`config.mk`:
```
export PLATFORM = ihp-sg13g2
export DESIGN_NAME = branch_trace_driver
export DESIGN_NICKNAME = d
export VERILOG_FILES = /design/src/rtl/branch_eval_pkg.sv /design/src/rtl/trace_mem.sv /design/src/rtl/branch_trace_driver.sv
export SDC_FILE = /design/constraint.sdc
export NUM_CORES = 2
export LEC_CHECK = 0
export BUFFER_PORTS_ARGS = -buffer_cell sg13g2_buf_2
export CAP_MARGIN = 25
export CORE_MARGIN = 25
export CORE_UTILIZATION = 57
export CTS_BUF_LIST = sg13g2_buf_8
export CTS_CLUSTER_DIAMETER = 120
export DETAILED_ROUTE_END_ITERATION = 10
export GPL_TIMING_DRIVEN = 0
export PLACE_DENSITY_LB_ADDON = 0.1
export SKIP_LAST_GASP = 1
export SLEW_MARGIN = 20
export SYNTH_ARGS = -nofsm -noshare
export SYNTH_HDL_FRONTEND = slang
export SYNTH_HIERARCHICAL = 1
export SYNTH_SLANG_ARGS = --single-unit
```
`constraint.sdc`:
```
create_clock -name clk -period 1.7 [get_ports clk]
set_input_delay 0.085 -clock clk [delete_from_list [all_inputs] [get_ports clk]]
set_output_delay 0.085 -clock clk [all_outputs]
set_load 0.05 [all_outputs]
```
`src/rtl/branch_eval_pkg.sv`:
```
// Shared types for the on-chip branch predictor evaluation slice.
// Holds the replay FSM encoding, default widths and the trace entry layout.
package branch_eval_pkg;

    localparam int PC_W_DEF  = 8;
    localparam int CNT_W_DEF = 32;

    typedef enum logic [1:0] {
        IDLE  = 2'd0,
        RUN   = 2'd1,
        DRAIN = 2'd2,
        DONE  = 2'd3
    } state_t;

    typedef struct packed {
        logic [PC_W_DEF-1:0] pc;
        logic                taken;
    } trace_entry_t;

endpackage

```
`src/rtl/trace_mem.sv`:
```
// Simple dual-port trace RAM: one write port, one registered read port.
// Read data appears one cycle after rd_en; no backpressure, writes always land.
module trace_mem #(
    parameter int ADDR_W = 8,
    parameter int DAT_W  = 9
) (
    input  logic              clk,
    input  logic              reset_n,
    input  logic              wr_en,
    input  logic [ADDR_W-1:0] wr_addr,
    input  logic [DAT_W-1:0]  wr_dat,
    input  logic              rd_en,
    input  logic [ADDR_W-1:0] rd_addr,
    output logic [DAT_W-1:0]  rd_dat
);

    logic [DAT_W-1:0] mem [2**ADDR_W];

    always_ff @(posedge clk) begin
        if (wr_en)
            mem[wr_addr] <= wr_dat;
    end

    // Only the read register is reset; array contents survive reset.
    always_ff @(posedge clk) begin
        if (!reset_n)
            rd_dat <= '0;
        else if (rd_en)
            rd_dat <= mem[rd_addr];
    end

endmodule

```
`src/rtl/branch_trace_driver.sv`:
```
// Replays a stored branch trace into a predictor and scores its predictions; start->done = trace_len+3.
// No backpressure: one branch per cycle. TRACE_LOOP_EN adds loop_en for seamless multi-pass replay.
module branch_trace_driver
    import branch_eval_pkg::*;
#(
    parameter int ADDR_W = 8,
    parameter int PC_W   = PC_W_DEF,
    parameter int CNT_W  = CNT_W_DEF
) (
    input  logic              clk,
    input  logic              reset_n,
    input  logic              wr_en,
    input  logic [ADDR_W-1:0] wr_addr,
    input  logic [PC_W-1:0]   wr_pc,
    input  logic              wr_taken,
    input  logic              start,
    input  logic [ADDR_W:0]   trace_len,
`ifdef TRACE_LOOP_EN
    input  logic              loop_en,
`endif
    output logic              br_valid,
    output logic [PC_W-1:0]   br_pc,
    output logic              br_taken,
    input  logic              pred_taken,
    output logic              busy,
    output logic              done,
    output logic [CNT_W-1:0]  branch_count,
    output logic [CNT_W-1:0]  correct_count,
    output logic [CNT_W-1:0]  mispredict_count
);

    typedef struct packed {
        logic [PC_W-1:0] pc;
        logic            taken;
    } entry_t;

    state_t            state;
    logic [ADDR_W-1:0] ptr;
    logic [ADDR_W:0]   len;
    logic              pass_end;
    logic              v_d;
    logic              t_d;
    logic              mem_we;
    logic              rd_en;
    logic              last;
    logic              loop_now;
    entry_t            rd_entry;

`ifdef TRACE_LOOP_EN
    assign loop_now = loop_en;
`else
    assign loop_now = 1'b0;
`endif

    assign mem_we = wr_en && (state == IDLE || state == DONE);
    assign rd_en  = (state == RUN) && !pass_end;
    assign last   = ({1'b0, ptr} == len - {{ADDR_W{1'b0}}, 1'b1});

    trace_mem #(
        .ADDR_W (ADDR_W),
        .DAT_W  (PC_W + 1)
    ) u_mem (
        .clk     (clk),
        .reset_n (reset_n),
        .wr_en   (mem_we),
        .wr_addr (wr_addr),
        .wr_dat  ({wr_pc, wr_taken}),
        .rd_en   (rd_en),
        .rd_addr (ptr),
        .rd_dat  (rd_entry)
    );

    // The RAM read register doubles as the issue register for pc/outcome.
    assign br_pc    = rd_entry.pc;
    assign br_taken = rd_entry.taken;

    function automatic logic [CNT_W-1:0] sat_inc(input logic [CNT_W-1:0] c);
        return (&c) ? c : c + {{(CNT_W-1){1'b0}}, 1'b1};
    endfunction

    always_ff @(posedge clk) begin
        if (!reset_n) begin
            state            <= IDLE;
            ptr              <= '0;
            len              <= '0;
            pass_end         <= 1'b0;
            br_valid         <= 1'b0;
            v_d              <= 1'b0;
            t_d              <= 1'b0;
            busy             <= 1'b0;
            done             <= 1'b0;
            branch_count     <= '0;
            correct_count    <= '0;
            mispredict_count <= '0;
        end else begin
            v_d <= br_valid;
            t_d <= br_taken;
            // pred_taken refers to the branch issued one cycle before v_d.
            if (v_d) begin
                branch_count <= sat_inc(branch_count);
                if (pred_taken == t_d)
                    correct_count <= sat_inc(correct_count);
                else
                    mispredict_count <= sat_inc(mispredict_count);
            end
            case (state)
                IDLE, DONE: begin
                    if (start) begin
                        branch_count     <= '0;
                        correct_count    <= '0;
                        mispredict_count <= '0;
                        ptr              <= '0;
                        len              <= trace_len;
                        pass_end         <= 1'b0;
                        busy             <= (trace_len != '0);
                        done             <= (trace_len == '0);
                        state            <= (trace_len == '0) ? DONE : RUN;
                    end
                end
                RUN: begin
                    if (!pass_end) begin
                        br_valid <= 1'b1;
                        if (last && loop_now) begin
                            ptr <= '0;
                        end else begin
                            ptr <= ptr + 1'b1;
                            if (last)
                                pass_end <= 1'b1;
                        end
                    end else begin
                        br_valid <= 1'b0;
                        state    <= DRAIN;
                    end
                end
                DRAIN: begin
                    busy  <= 1'b0;
                    done  <= 1'b1;
                    state <= DONE;
                end
                default: state <= IDLE;
            endcase
        end
    end

endmodule

```
==> impl_metrics.env <==
export IMPL_path_clk_slew_ps=40
export IMPL_drtIter0Drc=10080
export IMPL_portBuffers=121
export IMPL_outcome="complete, but fails checks"
export IMPL_hold_viol=0
export IMPL_layout_common_cells="2434 x tiehi, 2424 x dfrbpq_1, 2408 x mux2_1"
export IMPL_synth_ff_type="dfrbpq_1"
export IMPL_netlist_instances=7969
export IMPL_final_nets=12080
export IMPL_gp_congestion=0.6132
export IMPL_die_area_um2=436800
export IMPL_maxSlewViolCount=0
export IMPL_ant_nets=0
export IMPL_pin_count=139
export IMPL_grt_pass1_vias=82110
export IMPL_cts_max_path_buffers=4
export IMPL_fin_tns_setup_ps=-1137620
export IMPL_setup_viol=2353
export IMPL_critPathKind="reg -> reg"
export IMPL_violations="fanout limit, setup timing"
export IMPL_cts_tree="done"
export IMPL_viasPerCell=7.180
export IMPL_drive_gt1_frac=0.1452
export IMPL_clock_skew_ps=23.33
export IMPL_grt_max_degree=17
export IMPL_wire_per_inst_um=63.64
export IMPL_dpl_cell_count=11360
export IMPL_fmax_mhz=340.3
export IMPL_first_pass_iters=5
export IMPL_worst_setup_path_end_kind="register"
export IMPL_synth_area_um2=212700
export IMPL_row_count=161
export IMPL_hp_class="in -> reg"
export IMPL_crit_required_ps=2140
export IMPL_design_core_area_um2=371300
export IMPL_max_vdd_ir_drop_mv=16.65
export IMPL_n_tap_cell=0
export IMPL_vias=86740
export IMPL_overflow=0
export IMPL_ys_seq_elements=2434
export IMPL_ys_types=41
export IMPL_track_usage=0.2184
export IMPL_fin_cells=12080
export IMPL_start_kind="register"
export IMPL_postLayoutCoreUtil=0.7028
export IMPL_critPathMaxFanout=8
export IMPL_arrival_ps=3380
export IMPL_h_tree_depth=6
export IMPL_p_leak_nw=8984
export IMPL_place_ws_ps=-3762
export IMPL_die_x_um=660.9
export IMPL_max_cap_violations=0
export IMPL_synth_area_per_cell_um2=26.69
export IMPL_dp_hpwl_um=610700
export IMPL_insertion_delay_ps=570
export IMPL_antenna_found_initial=23
export IMPL_period_share=1.729
export IMPL_ys_warn_count=4
export IMPL_grt_pass1_wl_um=970000
export IMPL_die_y_um=660.9
export IMPL_slew_headroom=0.7008
export IMPL_syn2layout_area_growth_pct=22.67
export IMPL_yosysSeqAreaShare=0.5606
export IMPL_setup_ws_ps=-1239
export IMPL_post_route_min_period_ps=2939
export IMPL_clock_sinks=2434
export IMPL_r2r_setup_slack_ps=-1240
export IMPL_initial_utilization=0.5729
export IMPL_drc=0
export IMPL_wl_um=768800
export IMPL_drv_fanout=5
export IMPL_cts_root_buf="buf_8"
export IMPL_cts_buffers=386
export IMPL_pwr_density_cell_nw_per_um2=473.1
export IMPL_rsz0062_at_grt="yes"
export IMPL_layout_commonest_cell="tiehi"
export IMPL_tightest_slew_ps=750.2
## final cells by class
| class | instances | area [µm²] |
|---|---|---|
| antenna | 19 | 103.4 |
| fill | 14990 | 110300 |
| inverter | 47 | 270.3 |
| tie | 2434 | 17660 |
| buffer | 897 | 14300 |
| sequential | 2434 | 119300 |
| timing repair buffer | 1273 | 18680 |
| clock buffer | 401 | 9458 |
| clock inverter | 1 | 18.14 |
| multi-input combinational | 4575 | 81210 |
## sequential cells by signal, indices dropped and copies added, names as in the netlist, 2 cells and up
name	cells
mispredict_count	32
u_mem/mem	2304
len	9
branch_count	32
state	2
correct_count	32
ptr	8
u_mem/rd_dat	9
## power breakdown
part	switching (mW)	internal, mW
sequential	0.842	80.4
clock	15.5	17.4
combinational	5.38	3.93
total	21.7	102
## path summary, 6_finish.rpt
path / from / to / cells past startpoint
max: ptr[3] / u_mem/rd_dat[5] / 11
min: wr_addr[6] / u_mem/mem[206][1] / 6
max reg2reg: ptr[3] / u_mem/rd_dat[5] / 11
min reg2reg: br_valid / v_d / 2
## worst max-delay path: stages, from the launching register on
cell      delay (ps)
dfrbpq_1         270
buf_8            140
buf_4            140
buf_4            210
buf_2            220
buf_4            280
buf_4            240
buf_2            340
a22oi_1          330
o21ai_1          420
a22oi_1          160
nand4_1           60
## repair_timing
action                      CTS  global route
gates resized for setup     949           242
setup endpoints to repair  2410          2416
pin swaps                    82            81
setup buffers               180           110
hold buffers                 32             0
hold endpoints to repair     33             0
## per-layer routing
metal | global-route usage | vias up | routed length (µm)
Metal1 | - | 37380 | -
Metal2 | 0.4431 | 42170 | 303100
Metal3 | 0.3486 | 6256 | 332600
Metal4 | 0.07126 | 930 | 105800
Metal5 | 0.02286 | - | 27310
## cells in the mapped netlist (58+ instances only)
cell	n	area share
buf_1	337	0.011
mux4_1	583	0.10
mux2_1	2414	0.21
buf_8	130	0.014
dfrbpq_1	2434	0.56
nand2b_1	127	0.0054
buf_2	161	0.0069
nand4_1	64	0.0033
nor2_1	294	0.010
a221oi_1	66	0.0045
and2_1	58	0.0025
nand3_1	128	0.0055
nand2_1	232	0.0079
buf_4	240	0.016
a21oi_1	143	0.0061
o21ai_1	132	0.0056
## metrics by stage
step | power, mW | hold slack [ps] | cell area, µm²
after floorplan | 86.20 | 171.5 | 230400
after global placement | 88.95 | 266.6 | 231500
after detailed placement | 90.05 | 272.0 | 238800
after CTS | 122.1 | 9.422 | 258000
after global routing | 125.0 | 59.78 | 260900
final | 123.5 | 160.3 | 260900
## cells by family after synthesis
family                 synth area share
AND/OR/NAND/NOR                 0.04524
buffers and inverters           0.05955
other                        0.00006824
AO/OA/AOI/OAI                   0.01975
flip-flops                       0.5606
multiplexers                     0.3103
XOR/XNOR                       0.004504
Note: power is estimated with default switching activity, not from simulation.
